$ cat src/rtl/mci_cif_arbiter.sv
// Round-robin arbiter sharing one MCI CIF request path between NUM_REQ requesters.
// Grants are locked until downstream completion; a hold watchdog aborts hung targets.
module mci_cif_arbiter #(
  parameter int unsigned NUM_REQ        = 2,
  parameter int unsigned ADDR_W         = 32,
  parameter int unsigned DATA_W         = 32,
  parameter int unsigned USER_W         = 32,
  parameter int unsigned TIMEOUT_CYCLES = 1024
) (
  input  logic                         clk,
  input  logic                         rst,
  input  logic [NUM_REQ-1:0]           req_dv,
  input  logic [NUM_REQ*ADDR_W-1:0]    req_addr,
  input  logic [NUM_REQ*DATA_W-1:0]    req_wdata,
  input  logic [NUM_REQ*DATA_W/8-1:0]  req_wstrb,
  input  logic [NUM_REQ-1:0]           req_write,
  input  logic [NUM_REQ*USER_W-1:0]    req_user,
  output logic [NUM_REQ-1:0]           req_hold,
  output logic [NUM_REQ-1:0]           req_error,
  output logic [DATA_W-1:0]            req_rdata,
  output logic                         dn_dv,
  output logic [ADDR_W-1:0]            dn_addr,
  output logic [DATA_W-1:0]            dn_wdata,
  output logic [DATA_W/8-1:0]          dn_wstrb,
  output logic                         dn_write,
  output logic [USER_W-1:0]            dn_user,
  input  logic                         dn_hold,
  input  logic                         dn_error,
  input  logic [DATA_W-1:0]            dn_rdata,
  output logic [$clog2(NUM_REQ)-1:0]   grant_id,
  output logic                         busy,
  output logic                         timeout_event
);

  localparam int unsigned GW   = $clog2(NUM_REQ);
  localparam int unsigned SW   = DATA_W / 8;
  localparam int unsigned CW   = (TIMEOUT_CYCLES > 0) ? $clog2(TIMEOUT_CYCLES + 1) : 1;
  localparam bit          WdEn = (TIMEOUT_CYCLES != 0);
  localparam logic [CW-1:0] CntLast = CW'(TIMEOUT_CYCLES - 1);
  localparam logic [CW-1:0] CntSat  = CW'(TIMEOUT_CYCLES);

  localparam logic [0:0] StIdle = 1'b0;
  localparam logic [0:0] StBusy = 1'b1;

  logic [0:0]    state_q, state_d;
  logic [GW-1:0] grant_q, grant_d;
  logic [GW-1:0] last_q, last_d;
  logic [CW-1:0] cnt_q, cnt_d;

  logic [GW-1:0]     win_id, hi_id, lo_id;
  logic              hi_found;
  logic              sel_dv, sel_write, in_busy, abort;
  logic [ADDR_W-1:0] sel_addr;
  logic [DATA_W-1:0] sel_wdata;
  logic [SW-1:0]     sel_wstrb;
  logic [USER_W-1:0] sel_user;

  // Winner: lowest requester above last_q, else lowest requester overall (wrap-around).
  always_comb begin
    hi_found = 1'b0;
    hi_id    = '0;
    lo_id    = '0;
    for (int j = int'(NUM_REQ) - 1; j >= 0; j--) begin
      if (req_dv[j] && (j > int'(last_q))) begin
        hi_found = 1'b1;
        hi_id    = GW'(j);
      end
      if (req_dv[j]) begin
        lo_id = GW'(j);
      end
    end
    win_id = hi_found ? hi_id : lo_id;
  end

  // Select the current owner's request fields.
  always_comb begin
    sel_dv    = 1'b0;
    sel_write = 1'b0;
    sel_addr  = '0;
    sel_wdata = '0;
    sel_wstrb = '0;
    sel_user  = '0;
    for (int i = 0; i < int'(NUM_REQ); i++) begin
      if (grant_q == GW'(i)) begin
        sel_dv    = req_dv[i];
        sel_write = req_write[i];
        sel_addr  = req_addr[i*ADDR_W +: ADDR_W];
        sel_wdata = req_wdata[i*DATA_W +: DATA_W];
        sel_wstrb = req_wstrb[i*SW +: SW];
        sel_user  = req_user[i*USER_W +: USER_W];
      end
    end
  end

  // Downstream and per-requester response outputs.
  always_comb begin
    in_busy       = (state_q == StBusy);
    abort         = WdEn && in_busy && sel_dv && dn_hold && (cnt_q == CntLast);
    dn_dv         = in_busy && sel_dv && !abort;
    dn_addr       = in_busy ? sel_addr : '0;
    dn_wdata      = in_busy ? sel_wdata : '0;
    dn_wstrb      = in_busy ? sel_wstrb : '0;
    dn_write      = in_busy && sel_write;
    dn_user       = in_busy ? sel_user : '0;
    req_rdata     = (in_busy && !abort) ? dn_rdata : '0;
    busy          = in_busy;
    grant_id      = grant_q;
    timeout_event = abort;
    // Non-owners with a pending request are always held.
    req_hold      = req_dv;
    req_error     = '0;
    if (in_busy) begin
      for (int i = 0; i < int'(NUM_REQ); i++) begin
        if (grant_q == GW'(i)) begin
          req_hold[i]  = sel_dv && dn_hold && !abort;
          req_error[i] = abort || (dn_error && !dn_hold);
        end
      end
    end
  end

  // Next-state: grant decision in idle, completion/abort/drop handling in busy.
  always_comb begin
    state_d = state_q;
    grant_d = grant_q;
    last_d  = last_q;
    cnt_d   = cnt_q;
    case (state_q)
      StIdle: begin
        if (|req_dv) begin
          grant_d = win_id;
          cnt_d   = '0;
          state_d = StBusy;
        end
      end
      default: begin
        if (abort || (dn_dv && !dn_hold)) begin
          last_d  = grant_q;
          state_d = StIdle;
        end else if (!sel_dv) begin
          // Requester abandoned the transfer: leave the round-robin pointer alone.
          state_d = StIdle;
        end
        if (!dn_hold) begin
          cnt_d = '0;
        end else if (sel_dv && (cnt_q != CntSat)) begin
          cnt_d = cnt_q + 1'b1;
        end
      end
    endcase
  end

  // State registers with synchronous reset.
  always_ff @(posedge clk) begin
    if (rst) begin
      state_q <= StIdle;
      grant_q <= '0;
      last_q  <= GW'(NUM_REQ - 1);
      cnt_q   <= '0;
    end else begin
      state_q <= state_d;
      grant_q <= grant_d;
      last_q  <= last_d;
      cnt_q   <= cnt_d;
    end
  end

endmodule

$ cat config.mk
export PLATFORM = asap7
export DESIGN_NAME = mci_cif_arbiter
export DESIGN_NICKNAME = d
export VERILOG_FILES = /design/src/rtl/mci_cif_arbiter.sv
export SDC_FILE = /design/constraint.sdc
export NUM_CORES = 1
export LEC_CHECK = 0
export BUFFER_PORTS_ARGS = -buffer_cell BUFx2_ASAP7_75t_R
export CAP_MARGIN = 20
export CORE_MARGIN = 1.2
export CORE_UTILIZATION = 33
export CORNER = BC
export CTS_CLUSTER_DIAMETER = 10
export DETAILED_ROUTE_END_ITERATION = 16
export PLACE_DENSITY = 0.89
export SYNTH_ARGS = -nofsm -noshare
export SYNTH_HDL_FRONTEND = slang
export SYNTH_SLANG_ARGS = --single-unit
$ cat constraint.sdc
# times in ps, capacitances in fF
create_clock -name clk -period 190 [get_ports clk]
set_input_delay 0 -clock clk [delete_from_list [all_inputs] [get_ports clk]]
set_output_delay 0 -clock clk [all_outputs]
set_load 0.5 [all_outputs]
## After elaboration in Yosys (flattened, before gate mapping)

Cells that the tools add are included.

- $lt $le $gt $ge: 1
- $add $sub $neg: 1
- Bitwise logic cells: 1
- Reductions and logical operators: 21
- Equal/unequal tests: 3
- Mux-type cells: 29

Operators by type and width:

| kind | number |
|---|---|
| 32-bit two-way mux | 7 |
| 11-bit two-way mux | 4 |
| 1-bit two-way mux | 14 |
| 1-bit logical AND | 12 |
| 11-bit by 1-bit adder with 11-bit output (second input constant) | 1 |
| 11-bit by 10-bit == test with 1-bit output (second input constant) | 1 |
| 11-bit inequality test (second input constant) | 1 |
| 4-bit two-way mux | 2 |
| 2-bit AND reduction | 3 |
| 2-bit two-way mux | 2 |
| 3-bit by 2-bit inequality test with 1-bit output (second input constant) | 1 |
| 1-bit logical NOT | 2 |
| 1-bit logical OR | 2 |
| 2-bit nonzero test | 1 |
| 2-bit OR reduction | 1 |
| 1-bit > comparator (first input constant) | 1 |
| 1-bit inverter | 1 |

- Logic and storage cells: 60
- Register bits after elaboration: 14
- Input bits: 240

## Depth between registers and ports, before layout

Gate-level depths: netlist of the first run.

- Depth after elaboration: 10
- Mapped depth: 8

## Least setup slack after synthesis of the first run

No wires, ideal clock.

- Kind: reg2out
- From: register cnt_q[5]
- To: output port req_rdata[10]
- Path slack: -4.1 ps
- Cell stages (with the launch flop): 8
- Required time: 190.0 ps
- Arrival: 194.1 ps
- Cell sequence: DFFHQNx1 OR5x1 NOR2x2 AND4x2 BUFx6f NOR2x2 BUFx6f AND2x2

- Longest elaborated chain between the ends: 5

RTL lines:

| item | RTL line | source |
|---|---|---|
| from (decl) | 48 | `logic [CW-1:0] cnt_q, cnt_d;` |
| from (signal assigned) | 164 | `cnt_q <= cnt_d;` |
| 11-bit by 10-bit == test with 1-bit output | 98 | `abort = WdEn && in_busy && sel_dv && dn_hold && (cnt_q == CntLast);` |
| 1-bit logical AND | 98 |  |
| named net timeout_event | 32 | `output logic timeout_event` |
| 1-bit logical NOT | 105 | `req_rdata = (in_busy && !abort) ? dn_rdata : '0;` |
| 1-bit logical AND | 105 |  |
| 32-bit two-way mux | 105 |  |
| to (decl) | 20 | `output logic [DATA_W-1:0] req_rdata,` |

The timed path passes the listed nets, and every way through them passes these cells.

## Worst setup path in the final report of the first run

- From: register state_q (netlist: busy)
- To: output port dn_write

- Longest elaborated chain between the ends: 1

RTL lines:

| item | RTL line | source |
|---|---|---|
| from (decl) | 45 | `logic [0:0] state_q, state_d;` |
| from (signal assigned) | 156 | `state_q <= StIdle;` |
| from (signal assigned) | 161 | `state_q <= state_d;` |
| 1-bit logical AND | 103 | `dn_write = in_busy && sel_write;` |
| to (decl) | 25 | `output logic dn_write,` |

No other way between the ends.

==> results.toml, run 1 <==
[status]
status = "finished with violations"
violations = "negative setup slack"

[sta]
relSlewSlack_pct = 18.0
skew_ps = 2.13
layout_setup_ws_ps = -77.1
tns_ps = -6408
rsz0062_at_grt = "yes"
hold_viol_final = 0
hold_ws_ps = 2.86
fin_crit_ps = 267
max_freq_ghz = 3.74
slew_violations = 0
post-route-period-util_pct = 141
finalSetupViolCount = 139
worst_slew_pin_slew_ps = 262

[critical_path]
worst_path_largest_cell_delay_ps = 52
startpoint_type = "flop"
path_cells = "INVx2, BUFx10, AND2x2, BUFx3"
worst_r2r_path_depth = 7
r2r_setup_slack_ps = 10
arrival_ps = 267
endpoint_kind = "output pin"
r2r-end = "last_q"
crit_type = "reg -> out"
r2r_start = "cnt_q[7]"
required_ps = 190
crit_fanout = 108
slowest_stage = "AND2x2"

[finish]
final_util_pct = 72.0
insertedDiodeCount = 0
n_fill_cell = 546
layout.nets = 1124
seq_area_um2 = 4.11
multi_input_area_um2 = 46.1
final_common_cell = "BUFx2"
syn_to_final_growth_pct = 110
final_cells = 967
drive_gt1_share_pct = 80.5
final_cell_mix = "BUFx2 (264), AND2x4 (148), BUFx3 (112), AO21x1 (105), AND2x2 (93)"

[route]
via_count = 6648
drc = 0
ant_nets = 0
drtPass1Iterations = 4
drt_wl_total_um = 2660
dr_wl_m3_um = 1180
drtIter0Drc = 149
wire_per_inst_um = 2.75
drt-m2-wl_um = 743
viasPerCell = 6.87
wl_m4_um = 470

[die]
die_h_um = 14.1
core_area_um2 = 132
start_util_pct = 34.4
rows = 42
dieArea_um2 = 200
ios = 381
die_x_um = 14.1

[power]
p_per_area_nw_per_um2 = 10500
total_power_mw = 1.00
vdd_ir_drop_max_mv = 4.24
power_leakage_nw = 89.3

[global_route]
grt_pass1_vias = 5368
grt_pass1_wl_um = 2940
grt_usage_pct = 11.7
grt_max_degree = 109
grt.overflow.total = 0

[synthesis]
yosysTopAreaCell = "AND2x2"
ys_types = 26
ys_seq_elements = 14
yosysSeqAreaShare_pct = 8.98
syn_inst = 480
synth_nets = 720
netlist_area_um2 = 45.4
synth_top_area_share_pct = 46.4
syn_area_per_cell_um2 = 0.0947
yosysWarnings = 1
synth_area_leaders = "AND2x2 (46%), AO21x1 (20%), DFFHQNx1 (9.0%)"

[hold_path]
min_from = "rst"
worst_hold_path.num_cells = 5
whs_endpoint = "cnt_q[2]"
hold_class = "in -> reg"

[placement]
io_buffers = 380
gp_congestion = 0.594
hpwl_um = 1770
placed_cells = 922

[clock_tree]
clockBufferDepth = 2
clock_latency_ps = 38
cts_tree = "done"
htree_levels = 1
cts.reportedPaths.clkPinSlew_ps = 14
clkSinkCount = 14
cts_root_buffer = "BUFx4"
cts_buffers = 3

[run]
drv_cap = 0
worst max-delay path by stage:
stage | start | end | slack, ps | depth (start not counted)
after global routing | busy | dn_write | -53 | 4
final | busy | dn_write | -77 | 4
after floorplan | cnt_q[5] | req_rdata[10] | -4 | 7
after global placement | cnt_q[5] | req_rdata[22] | -5 | 7
after CTS | cnt_q[7] | req_rdata[4] | -36 | 7
after detailed placement | cnt_q[5] | req_rdata[4] | -7 | 7
power breakdown:
part	internal (mW)	switching, mW
Sequential	0.114	0.00257
Clock	0.0504	0.0391
Combinational	0.531	0.264
Total	0.696	0.305
per-layer routing:
layer | vias to the layer above | share of wire, % | track usage (%)
M7 | - | 0 | 0
M6 | 0 | 0 | 0
M5 | 0 | 10 | 7.54
M4 | 269 | 18 | 7.46
M3 | 754 | 44 | 20.9
M2 | 3242 | 28 | 22.0
M1 | 2383 | - | -
flip-flops by register name, indices dropped and copies added (netlist names):
signal and flops:
busy 1, cnt_q 11, grant_id 1, last_q 1
area by class of cell:
| type | instances | area share [%] |
|---|---|---|
| Multi-Input combinational cell | 413 | 48.4 |
| Timing Repair Buffer | 440 | 43.7 |
| Sequential cell | 14 | 4.32 |
| Tap cell | 84 | 2.57 |
| Inverter | 12 | 0.582 |
| Clock buffer | 4 | 0.444 |
critical path: cells and delay by family, from the launching register on:
family        cells  cell delay [ps]
buf+inv           3               48
simple gates      1               52
flops             1               49
stage by stage:
stage	worst slack (ps)	area (um^2)
3_5_place_dp	-7.14	74.1
3_3_place_gp	-5.27	74.1
5_1_grt	-53.1	95.3
2_1_floorplan	-3.81	45.5
4_1_cts	-36.3	77.2
6_report	-77.1	95.3
synthesized netlist by cell type, drive strengths merged:
master,number
AND3,8
NAND2,3
INV,12
AO32,1
OR5,3
AND4,8
OA21,14
AOI211,1
OAI21,4
AO211,1
BUF,41
OA211,3
AOI21,3
OR3,5
OR4,3
DFFHQN,14
OA31,1
AND2,241
AND5,2
NOR2,7
AO21,105
what timing repair did:
action,CTS,global route
hold buffers,4,0
setup buffers,6,11
hold endpoints to repair,5,0
gates resized for setup,57,337
endpoints found under the setup margin,139,139
gates cloned,2,18
pin swaps,9,117
cell families after synthesis:
kind of cell    Yosys count  synth area share [%]
compound gates          133                  27.6
buf+inv                  53                  8.60
flops                    14                  8.98
simple gates            280                  54.9
Note: power is estimated with default switching activity, not from simulation.
==> inputs of run 2 (changes only) <==
- BUFFER_PORTS_ARGS: -buffer_cell BUFx2_ASAP7_75t_R -> not set
- DONT_BUFFER_PORTS: not set -> 1
- PLACE_DENSITY: 0.89 -> 0.63
==> run 2 against run 1 <==
Compared with the run above:
- the flow still finishes with violations (negative setup slack)
- clock skew is 0.40 ps lower
- clock-buffer cell count unchanged
- utilization is 31 points lower
- worst hold slack better by 1.6 ps
- register-to-register slack worse by 7 ps
- largest cell class unchanged
- sequential share of layout area is 3.3 points higher
- flip-flop and latch count is the same
- non-clock buffer count is 394 lower
- maximum frequency rose by 4.6%
- critical path depth shrank 1
- clock power hardly changed
==> results.toml, run 2 (synthesized netlist as in run 1, its figures left out) <==
[status]
status = "finished with violations"
violations = "negative setup slack"

[route]
drtIter0Drc = 164
via_count = 4552
drt_wl_total_um = 1770
drtPass1Iterations = 3
viasPerCell = 7.90
ant_nets = 0
wire_per_inst_um = 3.07
drc = 0

[clock_tree]
cts.reportedPaths.clkPinSlew_ps = 14
clkSinkCount = 14
cts_buffers = 3
cts_tree = "done"
htree_levels = 1
cts_root_buffer = "BUFx4"
clock_latency_ps = 37
clockBufferDepth = 2

[placement]
io_buffers = 0
pre_cts_ws_ps = -10.4
placed_cells = 541
hpwl_um = 1380
gp_congestion = 0.589

[critical_path]
r2r_start = "cnt_q[6]"
startpoint_type = "flop"
crit_type = "reg -> out"
slowest_stage = "AND2x2"
arrival_ps = 255
worst_r2r_path_depth = 7
endpoint_kind = "output pin"
path_cells = "INVx2, BUFx12f, AND2x2"
required_ps = 190
crit_fanout = 108
startpoint = "busy"
worst_path_largest_cell_delay_ps = 55

[sta]
max_freq_ghz = 3.92
worst_slew_pin_slew_ps = 288
post-route-period-util_pct = 134
layout_setup_ws_ps = -65.4
skew_ps = 1.73
slew_violations = 0
finalSetupViolCount = 132
fin_crit_ps = 255
relSlewSlack_pct = 10.0
hold_viol_final = 0
rsz0062_at_grt = "yes"

[die]
ios = 381
die_h_um = 14.1
start_util_pct = 34.4
rows = 42
die_x_um = 14.1
core_area_um2 = 132
dieArea_um2 = 200

[global_route]
grt.overflow.total = 0
grt_pass1_wl_um = 2270
grt_pass1_vias = 4112
grt_usage_pct = 8.88
grt_max_degree = 109

[finish]
drive_gt1_share_pct = 65.4
seq_area_um2 = 4.13
n_fill_cell = 622
final_common_cell = "AND2x2"
largest_reg_flops = 11
final_cells = 576
max_flop_register = "cnt_q"
final_cell_mix = "AND2x2 (205), AO21x1 (104), AND2x4 (36), BUFx3 (15), OA21x2 (14)"
syn_to_final_growth_pct = 19.1
insertedDiodeCount = 0
layout.nets = 733
multi_input_area_um2 = 40.0

[power]
vdd_ir_drop_max_mv = 3.10
power_leakage_nw = 48.3
p_per_area_nw_per_um2 = 11600

[hold_path]
min_from = "req_dv[1]"
worst_hold_path.num_cells = 4
hold_class = "in -> reg"

[run]
drv_cap = 0
==> run 2: changes by cell type in the layout (fill, tap and decap cells not counted), moves of 3 or more <==
| cell | change |
|---|---|
| BUFx12f | -18 |
| BUFx2 | -255 |
| AND2x4 | -112 |
| BUFx6f | -25 |
| BUFx3 | -97 |
| AND2x2 | +112 |
| NOR2x2 | +3 |
==> run 2: through the flow <==
stage / TNS [ps] / hold WS (ps) / cell area, um^2 / utilization (%) / total power [mW]
2_1_floorplan: -114 / 7.13 / 45.5 / - / 0.439
3_3_place_gp: -210 / 8.68 / 46.8 / 35.4 / 0.456
3_5_place_dp: -308 / 8.01 / 46.8 / 35.4 / 0.460
4_1_cts: -1452 / 4.25 / 48.9 / 37.0 / 0.560
5_1_grt: -1803 / 3.81 / 54.1 / 40.9 / 0.640
6_report: -5397 / 4.49 / 54.1 / 40.9 / 0.629
==> run 2: report_power, final <==
part	switching (mW)	internal, mW
Sequential	0.00239	0.114
Clock	0.0391	0.0504
Combinational	0.161	0.262
==> run 2: metal layers <==
layer / GRT usage (%) / share of wire (%) / wire [um]
M6: 0 / 0 / 0
M7: 0 / 0 / 0
M3: 16.0 / 41 / 717
M5: 6.28 / 14 / 242
M4: 4.96 / 18 / 313
M2: 16.8 / 28 / 495
==> run 2: worst paths after layout <==
path                                    end  slack [ps]
worst max-delay path            dn_addr[11]         -65
worst min register to register     cnt_q[7]          48
worst max register to register    cnt_q[10]           3
worst min-delay path                   busy           4
==> run 2: cell type report <==
type,instances,area share [%]
clock buffer,4,0.781
sequential,14,7.62
multi-input combinational,416,73.9
tap,84,4.53
inverter,12,1.05
timing repair buffer,46,12.1
==> run 2: worst max-delay path: cells and delay by family, from the launching register on <==
family	cells	cell delay [ps]
buffers and inverters	2	28
DFF	1	45
and+or+nand+nor	1	55
==> run 2: timing repair <==
action / 4_1_cts / 5_1_grt
pin swaps: 5 / 34
hold buffers: 9 / 0
endpoints found under the setup margin: 92 / 138
resized for setup: 8 / 67
setup buffers: 4 / 6
gates cloned: 2 / 10
endpoints found under the hold margin: 7 / 0
==> inputs of run 3 (changes only) <==
- CTS_BUF_LIST: not set -> BUFx8_ASAP7_75t_R
==> run 3 against run 2 <==
Compared with the run above:
- the run still ends with negative setup slack unresolved
- global-route usage fell by 0.088 points
- sequential power hardly changed
- utilization fell by 2.5 points
- cell count shrank 1.4%
- critical path type unchanged
- largest power group unchanged
==> results.toml, run 3 (synthesized netlist as in run 1, its figures left out) <==
[finish]
drive_gt1_share_pct = 64.7
max_flop_register = "cnt_q"
multi_input_area_um2 = 37.7
insertedDiodeCount = 0
syn_to_final_growth_pct = 11.9
seq_area_um2 = 4.13
n_fill_cell = 634
final_cells = 568
final_cell_mix = "AND2x2 (241), AO21x1 (104), BUFx3 (15), OA21x2 (14), DFFHQNx1 (11)"
layout.nets = 725
final_common_cell = "AND2x2"
largest_reg_flops = 11

[placement]
hpwl_um = 1380
placed_cells = 541
io_buffers = 0
gp_congestion = 0.589

[clock_tree]
cts_root_buffer = "BUFx8"
cts_tree = "done"
clock_latency_ps = 33
cts.reportedPaths.clkPinSlew_ps = 10
htree_levels = 1
clockBufferDepth = 2
clkSinkCount = 14
cts_buffers = 3

[sta]
layout_setup_ws_ps = -49.8
tns_ps = -4033
worst_slew_pin_slew_ps = 265
hold_viol_final = 0
max_freq_ghz = 4.17
fin_crit_ps = 240
slew_violations = 0
finalSetupViolCount = 127
post-route-period-util_pct = 126
relSlewSlack_pct = 17.3
skew_ps = 1.22
rsz0062_at_grt = "yes"

[route]
wire_per_inst_um = 2.97
drc = 0
drt_wl_total_um = 1690
ant_nets = 0
viasPerCell = 7.82
via_count = 4441
drtPass1Iterations = 3
drtIter0Drc = 192

[critical_path]
crit_type = "reg -> out"
crit_fanout = 108
required_ps = 190
endpoint_kind = "output pin"
arrival_ps = 240
startpoint_type = "flop"

[power]
p_seq_share_pct = 18.7
power_leakage_nw = 43.2
swShare_pct = 30.0
p_switching_uw = 188
p_int_uw = 439
p_per_area_nw_per_um2 = 12300
vdd_ir_drop_max_mv = 3.92
p_comb_share_pct = 59.8
pwr-share-clk_pct = 21.6

[die]
die_h_um = 14.1
rows = 42
dieArea_um2 = 200
ios = 381
start_util_pct = 34.4
die_x_um = 14.1
core_area_um2 = 132

[global_route]
grt_pass1_vias = 4088
grt_pass1_wl_um = 2250
grt_max_degree = 109
grt.overflow.total = 0
grt_usage_pct = 8.79

[status]
status = "finished with violations"
violations = "negative setup slack"

[hold_path]
hold_class = "in -> reg"

[run]
drv_cap = 0
[run 3: cell types whose count changed in the layout (fill, tap and decap cells not counted), moves of 4 or more]
cell	before	now
AND2x2	205	241
BUFx12f	8	4
BUFx8	0	5
BUFx6f	11	6
AND2x4	36	0
[run 3: power groups by stage]
stage / Sequential (mW) / Clock, mW / Combinational, mW
5_1_grt: 0.117 / 0.143 / 0.385
3_3_place_gp: 0.120 / 0 / 0.335
6_report: 0.117 / 0.135 / 0.375
2_1_floorplan: 0.119 / 0 / 0.320
4_1_cts: 0.118 / 0.137 / 0.349
3_5_place_dp: 0.120 / 0 / 0.339
[run 3: layout make-up]
cell class | count | share of cell area (%)
multi-input combinational | 415 | 74.2
inverter | 12 | 1.12
sequential | 14 | 8.12
tap | 84 | 4.82
clock buffer | 4 | 1.38
timing repair buffer | 39 | 10.4
[run 3: timing repair]
item	4_1_cts	5_1_grt
pin swaps	5	4
hold buffers	8	0
resized for setup	7	13
gates cloned	1	7
setup buffers	3	4
endpoints found under the setup margin	47	138
endpoints found under the hold margin	6	0
[run 3: through the flow]
step / power (mW) / utilization [%] / hold slack (ps) / setup WS (ps) / area [um^2]
finish: 0.628 / 38.4 / 4.65 / -49.8 / 50.8
detailed placement: 0.460 / 35.4 / 8.01 / -10.4 / 46.8
floorplan: 0.439 / - / 7.13 / -3.81 / 45.5
global route: 0.645 / 38.4 / 3.96 / -41.3 / 50.8
global placement: 0.456 / 35.4 / 8.68 / -7.24 / 46.8
CTS: 0.603 / 36.9 / 3.75 / -36.6 / 48.8
[run 3: final timing paths]
kind | from | to | slack (ps) | cells after the start
worst max register to register | cnt_q[6] | cnt_q[10] | 4 | 7
worst min-delay path | req_dv[0] | last_q | 5 | 3
worst max-delay path | busy | dn_addr[13] | -50 | 3
worst min register to register | cnt_q[7] | cnt_q[7] | 48 | 2
[run 3: critical path, cell delays in order, from the launching register on]
cell	delay (ps)
DFFHQNx1	45
INVx2	9
BUFx6f	19
AND2x2	52
[run 3: routing by layer]
metal / wire length (um) / vias up / part of all wire, % / track usage [%]
M1: - / 1587 / - / -
M2: 483 / 2050 / 29 / 16.5
M3: 658 / 570 / 39 / 15.8
M4: 301 / 234 / 18 / 5.02
M5: 246 / 0 / 15 / 6.44
M6: 0 / 0 / 0 / 0
M7: 0 / - / 0 / 0
